[src/rtl/id_ex_operand_stage.sv]
// ID/EX pipeline register with EX-side operand forwarding and select.
// Also flags load-use hazards so ID can hold while a bubble goes down.
module id_ex_operand_stage #(
  parameter int DATA_W = 32,
  parameter int REG_AW = 5
) (
  input  logic              clk,
  input  logic              rst_n,
  input  logic              stall,
  input  logic              flush,
  input  logic              id_valid,
  input  logic [3:0]        id_alu_op,
  input  logic [REG_AW-1:0] id_rs_addr,
  input  logic [REG_AW-1:0] id_rt_addr,
  input  logic [DATA_W-1:0] id_rs_data,
  input  logic [DATA_W-1:0] id_rt_data,
  input  logic [DATA_W-1:0] id_imm,
  input  logic [4:0]        id_shamt,
  input  logic              id_use_imm,
  input  logic              id_use_shamt,
  input  logic [REG_AW-1:0] id_rd_addr,
  input  logic              id_reg_write,
  input  logic              id_mem_read,
  input  logic              id_mem_write,
  input  logic              exm_reg_write,
  input  logic [REG_AW-1:0] exm_rd_addr,
  input  logic [DATA_W-1:0] exm_result,
  input  logic              mwb_reg_write,
  input  logic [REG_AW-1:0] mwb_rd_addr,
  input  logic [DATA_W-1:0] mwb_result,
  output logic              ex_valid,
  output logic [3:0]        alu_op,
  output logic [DATA_W-1:0] alu_op_x,
  output logic [DATA_W-1:0] alu_op_y,
  output logic [REG_AW-1:0] ex_rd_addr,
  output logic              ex_reg_write,
  output logic              ex_mem_read,
  output logic              ex_mem_write,
  output logic [DATA_W-1:0] ex_store_data,
  output logic              load_use_stall
);

  typedef struct packed {
    logic              valid;
    logic [3:0]        op;
    logic [REG_AW-1:0] rs_addr;
    logic [REG_AW-1:0] rt_addr;
    logic [DATA_W-1:0] rs_data;
    logic [DATA_W-1:0] rt_data;
    logic [DATA_W-1:0] imm;
    logic [4:0]        shamt;
    logic              use_imm;
    logic              use_shamt;
    logic [REG_AW-1:0] rd_addr;
    logic              reg_write;
    logic              mem_read;
    logic              mem_write;
  } id_ex_t;

  id_ex_t q;
  id_ex_t d_id;

  logic [DATA_W-1:0] fwd_rs;
  logic [DATA_W-1:0] fwd_rt;

  always_comb begin
    d_id           = '0;
    d_id.valid     = id_valid;
    d_id.op        = id_alu_op;
    d_id.rs_addr   = id_rs_addr;
    d_id.rt_addr   = id_rt_addr;
    d_id.rs_data   = id_rs_data;
    d_id.rt_data   = id_rt_data;
    d_id.imm       = id_imm;
    d_id.shamt     = id_shamt;
    d_id.use_imm   = id_use_imm;
    d_id.use_shamt = id_use_shamt;
    d_id.rd_addr   = id_rd_addr;
    d_id.reg_write = id_reg_write & id_valid;
    d_id.mem_read  = id_mem_read & id_valid;
    d_id.mem_write = id_mem_write & id_valid;
  end

  always_ff @(posedge clk or negedge rst_n) begin
    if (!rst_n) begin
      q <= '0;
    end else if (flush) begin
      q <= '0;
    end else if (stall) begin
      q <= q;
    end else if (load_use_stall) begin
      q <= '0;
    end else begin
      q <= d_id;
    end
  end

  // EX/MEM is younger than MEM/WB, so it wins on a double match.
  function automatic logic [DATA_W-1:0] fwd(
    input logic [REG_AW-1:0] addr,
    input logic [DATA_W-1:0] data
  );
    logic [DATA_W-1:0] r;
    r = data;
    unique case (1'b1)
      (addr == '0): r = '0;
      (addr != '0) && exm_reg_write && (exm_rd_addr == addr):
        r = exm_result;
      (addr != '0) && !(exm_reg_write && (exm_rd_addr == addr))
        && mwb_reg_write && (mwb_rd_addr == addr):
        r = mwb_result;
      default: r = data;
    endcase
    return r;
  endfunction

  always_comb begin
    fwd_rs = fwd(q.rs_addr, q.rs_data);
    fwd_rt = fwd(q.rt_addr, q.rt_data);
  end

  always_comb begin
    alu_op_x = fwd_rs;
    alu_op_y = fwd_rt;
    unique case (1'b1)
      q.use_shamt: begin
        alu_op_x = fwd_rt;
        alu_op_y = {{(DATA_W-5){1'b0}}, q.shamt};
      end
      !q.use_shamt && q.use_imm: begin
        alu_op_x = fwd_rs;
        alu_op_y = q.imm;
      end
      default: begin
        alu_op_x = fwd_rs;
        alu_op_y = fwd_rt;
      end
    endcase
  end

  always_comb begin
    ex_valid      = q.valid;
    alu_op        = q.op;
    ex_rd_addr    = q.rd_addr;
    ex_reg_write  = q.reg_write;
    ex_mem_read   = q.mem_read;
    ex_mem_write  = q.mem_write;
    ex_store_data = fwd_rt;
  end

  // Both sources compared even if the ID op ignores one of them.
  always_comb begin
    load_use_stall = q.valid && q.mem_read
      && (q.rd_addr != '0) && id_valid
      && ((q.rd_addr == id_rs_addr)
        || (q.rd_addr == id_rt_addr));
  end

endmodule

[config.mk]
export PLATFORM = ihp-sg13g2
export DESIGN_NAME = id_ex_operand_stage
export DESIGN_NICKNAME = d
export VERILOG_FILES = /design/src/rtl/id_ex_operand_stage.sv
export SDC_FILE = /design/constraint.sdc
export NUM_CORES = 1
export LEC_CHECK = 0
export ABC_CLOCK_PERIOD_IN_PS = 3100
export BUFFER_PORTS_ARGS = -buffer_cell sg13g2_buf_4
export CAP_MARGIN = 20
export CORE_MARGIN = 25
export CORE_UTILIZATION = 45
export DETAILED_ROUTE_END_ITERATION = 8
export HOLD_SLACK_MARGIN = 0.03
export PLACE_DENSITY = 0.8
export SYNTH_ARGS = -nofsm -noshare
export SYNTH_HDL_FRONTEND = slang
export SYNTH_SLANG_ARGS = --single-unit
export TNS_END_PERCENT = 100
[constraint.sdc]
create_clock -name clk -period 3.1 [get_ports clk]
set_input_delay 0 -clock clk [delete_from_list [all_inputs] [get_ports clk]]
set_output_delay 0 -clock clk [all_outputs]
set_load 0.01 [all_outputs]
# [Word level (Yosys, flattened, before mapping)]
# Cells that the tools add are included.
# W data, S select, Z words.
[word_totals] word_cells=57 out_inout_bits=110 reg_bits=126
[classes] eq_ne=7 muxes=7 bitwise_logic=3 n_reduce_logical=26
[op_table] cell="$mux W126" count=3
[op_table] cell="$pmux W32 S3" count=2
[op_table] cell="$pmux W32 S2" count=1
[op_table] cell="$mux W32" count=1
[op_table] cell="$eq A5 B5 Y1" count=6
[op_table] cell="$logic_and A1 B1 Y1" count=17
[op_table] cell="$reduce_bool A5 Y1" count=3
[op_table] cell="$logic_not A5 Y1" count=2
[op_table] cell="$and A1 B1 Y1" count=3
[op_table] cell="$logic_not A1 Y1" count=3
[op_table] cell="$ne A2 B1 Y1 const B" count=1
[op_table] cell="$logic_or A1 B1 Y1" count=1

# [Logic depth before layout (Yosys ltp)]
# Gate-level depths: netlist (run 1).
[depth] ltp_word=8 depth_mapped=8 ltp_nobuf=5

# [Worst setup path before layout (run 1)]
# No wires, ideal clock.
[synth_timing] kind="register to output" startpoint="reg q[111] (netlist bit)" endpoint="out alu_op_y[10]" required_time_ns=3.100 arrival_ns=1.088 path_stages_with_launch=9 setup_slack_ns=2.012 path_cell_list="dfrbpq_1 -> xnor2_1 -> nand4_1 -> buf_4 -> nor3_2 -> buf_8 -> buf_16 -> a21oi_2 -> a221oi_1"
[synth_via] elab_chain_cells=8
[synth_lines] element="from (decl)" line="60" source="id_ex_t q;"
[synth_lines] element="from (signal assigned)" line="90" source="q <= q;"
[synth_lines] element="from (signal assigned)" line="94" source="q <= d_id;"
[synth_lines] element="$eq A5 B5 Y1" line="107, 109"
[synth_lines] element="$logic_and A1 B1 Y1" line="109" source="(addr != '0) && !(exm_reg_write && (exm_rd_addr == addr))"
[synth_lines] element="$logic_not A1 Y1" line="109"
[synth_lines] element="$logic_and A1 B1 Y1" line="109"
[synth_lines] element="$logic_and A1 B1 Y1 (2 in a row)" line="110" source="&& mwb_reg_write && (mwb_rd_addr == addr):"
[synth_lines] element="$pmux W32 S3 (*)" line="105" source="unique case (1'b1)"
[synth_lines] element="$pmux W32 S2 (*)" line="125" source="unique case (1'b1)"
[synth_lines] element="to (decl)" line="34" source="output logic [DATA_W-1:0] alu_op_y,"
# Every way passes the cells marked *; elsewhere a longest branch is shown, timed or not.

# [Worst setup path in the final report (run 1)]
[layout_timing] startpoint="reg q[111] (netlist bit)" endpoint="out alu_op_y[16]"
# Same word-level chain as after synthesis.

==> results.yml, run 1 <==
critical_path:
  cp_max_fo: 8
  crit_slowest_cell: "nor3_2"
  ff2ff_path_depth: 8
  endpoint_kind: "output pin"
  crit_path_max_incr_delay_ns: 0.45
  crit_buf_inv: 3
  rr_endpoint: "q[94]"
  crit_type: "register to output pin"
  rr_startpoint: "ex_rd_addr[1]"
  crit_family: "simple AND/OR/NAND/NOR gates"
  crit_required_ns: 3.10
  cp_cell_sequence: "xnor2_1, nand4_1, nor3_2, buf_1, buf_1, a21oi_2, a221oi_1, buf_4"
  start_kind: "register"
  cp_data_arrival_time_ns: 2.50
  cpMostUsedCell: "buf_1"
  r2r_slack_ns: 1.09
layout:
  stdcell_count: 1755
  post-route-util_pct: 69.36
  num_antenna_cells: 0
  drive_gt1_share_pct: 22.51
  nFillCells: 1559
  area_growth_pct: 51.23
  nets: 1961
sta:
  hold_violations: 0
  period_minus_slack_ns: 2.498
  min_period_over_period_pct: 80.59
  worst_slew_pin_slew_ns: 0.6304
  rsz0062_at_grt: "false"
  worst_slack_ns: 0.6016
  max_freq_mhz: 400.3
  drv_fanout: 1
  holdWs_ns: 0.1022
  max_slew_margin_pct: 74.86
  finalSetupViolCount: 0
  drv_slew: 0
  finalClockSkew_ns: 0.007129
  setup-tns-final_ns: 0
logic_synthesis:
  synthMuxAreaShare_pct: 0
  syn_nets: 1413
  synth_ff_type: "dfrbpq_1"
  synth_comb_area_leader: "compound AO/OA/AOI/OAI gates"
  synth_common_cells: "217 x inv_1, 201 x o21ai_1, 195 x nand2_1"
  yosysSeqAreaShare_pct: 38.82
  synth_area_per_cell_um2: 13.17
  synth-compound-area-share_pct: 26.48
  synth.distinct_cells: 28
  ys_warn_count: 1
  synth-seq-cells: 126
  synth_xor_area_share_pct: 2.739
  synthSimpleGateAreaFrac_pct: 16.80
  syn_area_um2: 15900
  yosysMostFrequentCell: "inv_1"
  synthTopCellsByArea: "dfrbpq_1 39%, o21ai_1 11%, nand2_1 8.9%, inv_1 7.4%, a21oi_1 7.4%"
  yosysTopAreaCell: "dfrbpq_1"
  synth_top_area_share_pct: 38.82
  syn_inst: 1207
routing:
  via_per_inst: 5.991
  drc: 0
  routed_wl_mm: 54.38
  vias: 10520
  firstDrtPassIters: 5
  ant_nets: 0
  drt_iter0_markers: 874
  post_drt_wl_per_cell_um: 30.99
worst_hold_path:
  min_from: "flush"
  hold_end: "q[99]"
  min_path_cells: 5
  hold_path_class: "input port to register"
cts:
  clockRootBuffer: "buf_8"
  cts_buffer_depth: 3
  clk_pin_slew_worst_paths_ns: 0.02
  cts_max_level: 5
  cts_setup_buffers: 0
  numCtsBuffers: 49
  clkSinkCount: 126
  insertion_delay_ns: 0.37
  cts_tree: "done"
placed_design:
  place_ws_ns: 1.051
  io_buffers: 315
  dp_hpwl_mm: 41.99
  placedCellCount: 1573
  routabilityCongestion: 0.6066
grt:
  grtUsageTotal_pct: 12.43
  antenna_found_initial: 0
  gr-total-overflow: 0
  grt_max_degree: 17
  grt_pass1_wl_mm: 80.30
  grt_pass1_vias: 10520
floorplanning:
  num_rows: 49
  fp.dieH_um: 238.0
  die_x_um: 238.0
  core_um2: 34670
  io_pins: 316
  dieArea_um2: 56630
  num_tap_cells: 0
  start_util_pct: 45.86
pwr:
  cellLeakagePower_nw: 907.7
  ir_drop_v: 0.005236
  power_density_nw_per_um2: 224.6
flow_run:
  drv_cap: 0
outcome:
  violations: "max-fanout violations"
  outcome: "finished with violations"
[state kept, by name, summed over array words and instances, names as in the netlist]
register and cells:
q 113, ex_rd_addr 5, alu_op 4, ex_mem_read 1, ex_mem_write 1, ex_reg_write 1
ex_valid 1
[power breakdown]
group	total (mW)	switching, mW	internal (mW)
sequential	2.34	0.0373	2.31
combinational	0.898	0.444	0.453
clock	2.16	0.631	1.53
[worst max-delay path by stage]
stage                       from           end  slack, ns  cells past startpoint
after floorplan           q[111]  alu_op_y[10]       2.01                      8
after detailed placement  q[111]  alu_op_y[16]       1.05                      8
final                     q[111]  alu_op_y[16]       0.60                      8
after global routing      q[111]  alu_op_y[16]       0.42                      8
after global placement    q[111]  alu_op_y[19]       1.15                      8
after CTS                 q[111]  alu_op_y[16]       0.63                      8
[logic make-up (layout without fill, tap and decap cells)]
| logic type | count (synthesis) | after routing |
|---|---|---|
| AOI/OAI and AO/OA | 423 | 423 |
| xor gates and xnor gates | 30 | 30 |
| buffers and inverters | 324 | 872 |
| and+or+nand+nor | 304 | 304 |
| DFF | 126 | 126 |
[final cells by class]
class	instances	area, um2	area share, %
timing repair buffer	604	7862	32.69
sequential	126	6173	25.67
inverter	217	1181	4.912
clock buffer	49	1504	6.255
multi-input combinational	757	7317	30.43
clock inverter	2	10.89	0.04527
[cell usage in the layout (no fill, tap or decap), types with 2 or more instances in the layout]
cell / Yosys / routed
inv_1: 217 / 219
nor2b_1: 2 / 2
buf_2: 38 / 2
dfrbpq_1: 126 / 126
nand4_1: 2 / 2
xor2_1: 22 / 22
xnor2_1: 8 / 8
dlygate4sd3_1: 0 / 131
a221oi_1: 27 / 27
nor3_1: 2 / 2
o21ai_1: 201 / 201
a21oi_2: 27 / 27
a21oi_1: 129 / 129
nand2b_1: 11 / 11
nand2_1: 195 / 195
a21o_1: 5 / 5
buf_8: 13 / 33
buf_16: 3 / 16
nor4_1: 10 / 10
a22oi_1: 34 / 34
nor2_1: 9 / 9
and2_1: 4 / 4
buf_4: 8 / 315
buf_1: 45 / 156
and3_1: 65 / 65
[metal layers]
layer / vias up / wire length [um] / GRT usage [%]
Metal3: 452 / 23600 / 19.16
Metal5: - / 79 / 0
Metal1: 5168 / - / -
Metal2: 4889 / 27260 / 30.75
Metal4: 6 / 3443 / 1.124
[worst register-to-register path, stage by stage, from the launching register on]
cell and delay, ns:
dfrbpq_1 0.23, xor2_1 0.13, nor3_1 0.15, a22oi_1 0.16, o21ai_1 0.46, buf_1 0.24
buf_1 0.20, buf_1 0.22, o21ai_1 0.11
[per-stage QoR]
stage / total power, mW / area (um2)
finish: 5.402 / 24050
global route: 5.570 / 24050
CTS: 5.390 / 24050
detailed placement: 3.124 / 20390
global placement: 3.109 / 20390
floorplan: 2.686 / 15900
[repair_timing]
item                                   4_1_cts  5_1_grt
gates resized for setup                      0        0
endpoints found under the hold margin      128        0
hold buffers                               131        0
Power figures use the tool's default switching activity.
==> inputs of run 2 (changes only) <==
ABC_AREA = 1   (was not set)
ABC_CLOCK_PERIOD_IN_PS = 2500   (was 3100)
PLACE_DENSITY = 0.81   (was 0.8)
clock period = 2.5 ns   (was 3.1 ns; I/O delays follow)
==> results.yml, run 2 <==
grt:
  grtUsageTotal_pct: 13.22
  gr-total-overflow: 0
  grt_max_degree: 17
  grt_pass1_vias: 10600
  grt_pass1_wl_mm: 81.13
  antenna_found_initial: 0
pwr:
  power_density_nw_per_um2: 281.7
  cellLeakagePower_nw: 839.6
  total_power_mw: 6.706
  ir_drop_v: 0.01187
logic_synthesis:
  synth_top_area_share_pct: 40.09
  syn_area_um2: 15400
  ys_warn_count: 1
  synth-seq-cells: 126
  synth_ff_type: "dfrbpq_1"
  yosysMostFrequentCell: "nand2_1"
  synthTopCellsByArea: "dfrbpq_1 40%, nand2_1 17%, o21ai_1 7.5%, inv_1 6.8%, nand3_1 6.0%"
  syn_inst: 1258
  synth_area_per_cell_um2: 12.24
  synth.distinct_cells: 24
  yosysTopAreaCell: "dfrbpq_1"
  yosysSeqAreaShare_pct: 40.09
  syn_nets: 1464
  synth_common_cells: "355 x nand2_1, 193 x inv_1, 127 x o21ai_1"
cts:
  ctsResizeCount: 0
  cts_hold_buffers: 134
  clockRootBuffer: "buf_8"
  cts_buffer_depth: 3
  insertion_delay_ns: 0.37
  cts_max_level: 5
  numCtsBuffers: 49
  cts_setup_buffers: 0
  clk_pin_slew_worst_paths_ns: 0.03
  cts_tree: "done"
  clkSinkCount: 126
floorplanning:
  io_pins: 316
  start_util_pct: 46.04
  fp.dieH_um: 235.0
  num_rows: 48
  die_x_um: 235.0
  dieArea_um2: 55220
  core_um2: 33440
  num_tap_cells: 0
layout:
  nets: 2013
  num_antenna_cells: 0
  area_growth_pct: 54.59
  post-route-util_pct: 71.18
  final_cell_mix: "355 x nand2_1, 315 x buf_4, 195 x inv_1"
  multi_input_area_um2: 7290
  regMostFlops: "q"
  layout_commonest_cell: "nand2_1"
  nFillCells: 1531
  drive_gt1_share_pct: 23.46
  largest_reg_flops: 113
  layout.area.seq_um2: 6173
outcome:
  outcome: "finished with violations"
  violations: "max-fanout violations"
routing:
  drt_iter0_markers: 906
  ant_nets: 0
  drc: 0
  post_drt_wl_per_cell_um: 30.67
  via_per_inst: 6.037
  routed_wl_mm: 55.42
  vias: 10910
  firstDrtPassIters: 8
critical_path:
  cp_data_arrival_time_ns: 2.24
  cp_cell_sequence: "nor3_1, nand3b_1, nand2_1, buf_2, buf_1, buf_1, nor3_1, nor2_1, nand2_1, nor2b_1, buf_4"
  crit_slowest_cell: "nand3b_1"
  endpoint_kind: "output pin"
  crit_family: "simple AND/OR/NAND/NOR gates"
  crit_type: "register to output pin"
  crit_path_max_incr_delay_ns: 0.31
  start_kind: "register"
  cp_max_fo: 8
  crit_required_ns: 2.50
  crit_buf_inv: 4
sta:
  hold_violations: 0
  worst_slew_pin_slew_ns: 0.3810
  drv_slew: 0
  drv_fanout: 1
  min_period_over_period_pct: 89.67
  max_slew_margin_pct: 84.81
  setup-tns-final_ns: 0
  holdWs_ns: 0.1287
  rsz0062_at_grt: "false"
  finalClockSkew_ns: 0.01012
  period_minus_slack_ns: 2.242
  finalSetupViolCount: 0
  max_freq_mhz: 446.1
placed_design:
  dp_hpwl_mm: 42.44
  routabilityCongestion: 0.5648
  io_buffers: 315
worst_hold_path:
  hold_path_class: "input port to register"
flow_run:
  drv_cap: 0
## run 2: cell types whose count changed after synthesis, sizes merged, moves of 15 or more
cell    previous run  this run
and3              65         0
nand4              2        33
a21oi            156         4
o21ai            201       127
nor3               3        68
buf              107        87
a22oi             34         5
inv              217       196
nand2            195       400
nor2               9        47
nand3              1       102
nor2b              2        34
a221oi            27         0
xor2              22         7
## run 2: final timing paths
kind / from / endpoint / slack (ns) / cells after the start
setup / recovery: q[119] / alu_op_x[16] / 0.26 / 11
hold / removal: flush / q[79] / 0.13 / 5
max in group asynchronous: rst_n / q[95] / 1.49 / 5
setup reg to reg: ex_rd_addr[4] / q[68] / 0.54 / 11
min in group asynchronous: rst_n / q[10] / 0.21 / 2
hold reg to reg: q[16] / q[16] / 0.29 / 2
## run 2: area by class of cell
type | count | area share (%)
inverters | 196 | 4.505
clock inverters | 2 | 0.04573
clock buffers | 49 | 6.319
multi-input cells | 849 | 30.63
flip-flops and latches | 126 | 25.93
repair buffers | 585 | 32.58
## run 2: power by group
| group | internal [mW] | total (mW) | switching [mW] |
|---|---|---|---|
| Sequential | 2.86 | 2.91 | 0.0498 |
| Combinational | 0.558 | 1.10 | 0.542 |
| Clock | 1.90 | 2.70 | 0.800 |
| Total | 5.31 | 6.71 | 1.39 |
## run 2: kinds of logic after synthesis
logic type | after synthesis | synth area share (%)
DFF | 126 | 40.09
xor gates and xnor gates | 23 | 2.168
AOI/OAI and AO/OA | 136 | 8.070
and+or+nand+nor | 690 | 37.10
buffers and inverters | 283 | 12.57
## run 2: tightest hold or removal path: cells and delay by family
kind | cells | cell delay (ns)
AOI/OAI and AO/OA | 1 | 0.04
buffers and inverters | 2 | 0.23
and+or+nand+nor | 2 | 0.18
## run 2: per-stage QoR
step	area [um2]	worst slack, ns	cells
2_1_floorplan	15400	1.402	1258
3_3_place_gp	20100	0.8385	1622
3_5_place_dp	20100	0.7452	1622
4_1_cts	23800	0.3350	1807
5_1_grt	23800	0.01690	1807
6_report	23800	0.2582	1807
## run 2: metal layers
layer,vias up,wire [um],GRT usage [%]
Metal1,5132,-,-
Metal2,5079,27150,33.81
Metal3,671,22220,18.73
Metal4,26,5766,2.037
Metal5,-,277,0.1324
==> inputs of run 3 (changes only) <==
PLACE_DENSITY = 0.83   (was 0.81)
RECOVER_POWER = 25   (was not set)
==> results.yml, run 3 (synthesis gave the netlist of run 2 again) <==
layout:
  design_area_um2: 23710
  nets: 2009
  post-route-util_pct: 70.89
  layout.area.seq_um2: 6173
  multi_input_area_um2: 7290
  final_cell_mix: "355 x nand2_1, 302 x buf_4, 195 x inv_1"
  nFillCells: 1500
  largest_reg_flops: 113
  drive_gt1_share_pct: 22.74
  num_antenna_cells: 0
  layout_commonest_cell: "nand2_1"
  area_growth_pct: 53.97
  regMostFlops: "q"
sta:
  min_period_over_period_pct: 88.97
  drv_slew: 0
  max_freq_mhz: 449.6
  finalSetupViolCount: 0
  finalClockSkew_ns: 0.01088
  drv_fanout: 1
  hold_violations: 0
  rsz0062_at_grt: "false"
  worst_slew_pin_slew_ns: 0.5189
  period_minus_slack_ns: 2.224
  setup-tns-final_ns: 0
  holdWs_ns: 0.1472
  max_slew_margin_pct: 79.30
cts:
  cts_tree: "done"
  clockRootBuffer: "buf_8"
  cts_max_level: 5
  cts_buffer_depth: 3
  clk_pin_slew_worst_paths_ns: 0.02
  insertion_delay_ns: 0.38
  ctsResizeCount: 0
  numCtsBuffers: 49
  clkSinkCount: 126
pwr:
  ir_drop_v: 0.02089
  swShare_pct: 21.01
  cellLeakagePower_nw: 851.9
  seqPwrFrac_pct: 43.3
  switching_power_mw: 1.412
  clkPwrFrac_pct: 40.3
  comb_power_share_pct: 16.4
  power_density_nw_per_um2: 283.4
  p_int_mw: 5.307
worst_hold_path:
  hold_path_class: "input port to register"
  min_from: "stall"
  min_path_cells: 5
  hold_end: "q[16]"
routing:
  ant_nets: 0
  drc: 0
  vias: 11010
  post_drt_wl_per_cell_um: 31.79
  routed_wl_mm: 57.31
  drt_iter0_markers: 1106
  via_per_inst: 6.104
  firstDrtPassIters: 5
floorplanning:
  num_rows: 48
  num_tap_cells: 0
  start_util_pct: 46.04
  dieArea_um2: 55220
  die_x_um: 235.0
  io_pins: 316
  fp.dieH_um: 235.0
  core_um2: 33440
critical_path:
  ff2ff_path_depth: 11
  crit_type: "register to output pin"
  rr_startpoint: "ex_rd_addr[1]"
  rr_endpoint: "q[96]"
  endpoint_kind: "output pin"
  start_kind: "register"
  cp_data_arrival_time_ns: 2.22
  r2r_slack_ns: 0.65
  crit_required_ns: 2.50
  cp_max_fo: 8
placed_design:
  routabilityCongestion: 0.5834
  dp_hpwl_mm: 43.09
  io_buffers: 315
  postPlaceCellArea_um2: 20070
grt:
  grt_pass1_wl_mm: 82.68
  antenna_found_initial: 0
  grt_max_degree: 17
  grt_pass1_vias: 10640
  gr-total-overflow: 0
  grtUsageTotal_pct: 13.55
outcome:
  outcome: "finished with violations"
  violations: "max-fanout violations"
flow_run:
  drv_cap: 0
==> run 3: routing by layer <==
layer | wire [um] | track usage [%]
Metal5 | 61 | 0
Metal4 | 7684 | 2.854
Metal3 | 22540 | 18.67
Metal2 | 27030 | 34.77
==> run 3: stage by stage <==
stage	worst slack (ns)	total power, mW	instances
4_1_cts	0.3347	6.674	1803
3_3_place_gp	0.8444	3.845	1618
5_1_grt	0.09928	6.913	1803
2_1_floorplan	1.402	3.331	1258
3_5_place_dp	0.7451	3.862	1618
6_report	0.2758	6.719	1803
==> run 3: power groups by stage <==
stage | sequential (mW) | combinational [mW] | clock (mW)
3_3_place_gp | 2.92 | 0.924 | 0
4_1_cts | 2.91 | 1.08 | 2.69
5_1_grt | 2.91 | 1.18 | 2.82
2_1_floorplan | 2.91 | 0.419 | 0
3_5_place_dp | 2.92 | 0.938 | 0
6_report | 2.91 | 1.11 | 2.71
==> run 3: worst max-delay path: stages (launching register included) <==
cell,delay [ns]
dfrbpq_1,0.22
inv_1,0.07
nand2_1,0.05
nand3_1,0.09
nor2_1,0.11
nand2_1,0.08
nor2_2,0.21
buf_1,0.27
buf_1,0.24
nand2_1,0.11
nand2_1,0.07
nor3_1,0.05
nor2b_1,0.14
buf_4,0.14
==> run 3: worst max-delay path by stage <==
stage / slack [ns] / to / startpoint / cells past startpoint
after floorplan: 1.40 / alu_op[1] / ex_rd_addr[0] / 11
after global placement: 0.84 / alu_op_x[1] / q[112] / 13
after detailed placement: 0.75 / alu_op_x[1] / q[112] / 13
after CTS: 0.33 / alu_op_x[1] / q[112] / 13
after global routing: 0.1 / alu_op_x[1] / q[112] / 13
final: 0.28 / alu_op_x[1] / q[112] / 13
==> run 3: area by class of cell <==
| cell class | count | area share (%) |
|---|---|---|
| timing repair buffer | 581 | 32.30 |
| sequential | 126 | 26.04 |
| inverter | 196 | 4.523 |
| clock inverter | 2 | 0.04592 |
| clock buffer | 49 | 6.344 |
| multi-input combinational | 849 | 30.75 |
==> run 3: timing repair <==
item | 4_1_cts | 5_1_grt
endpoints found under the hold margin | 133 | 0
setup buffers | 0 | 0
hold buffers | 134 | 0
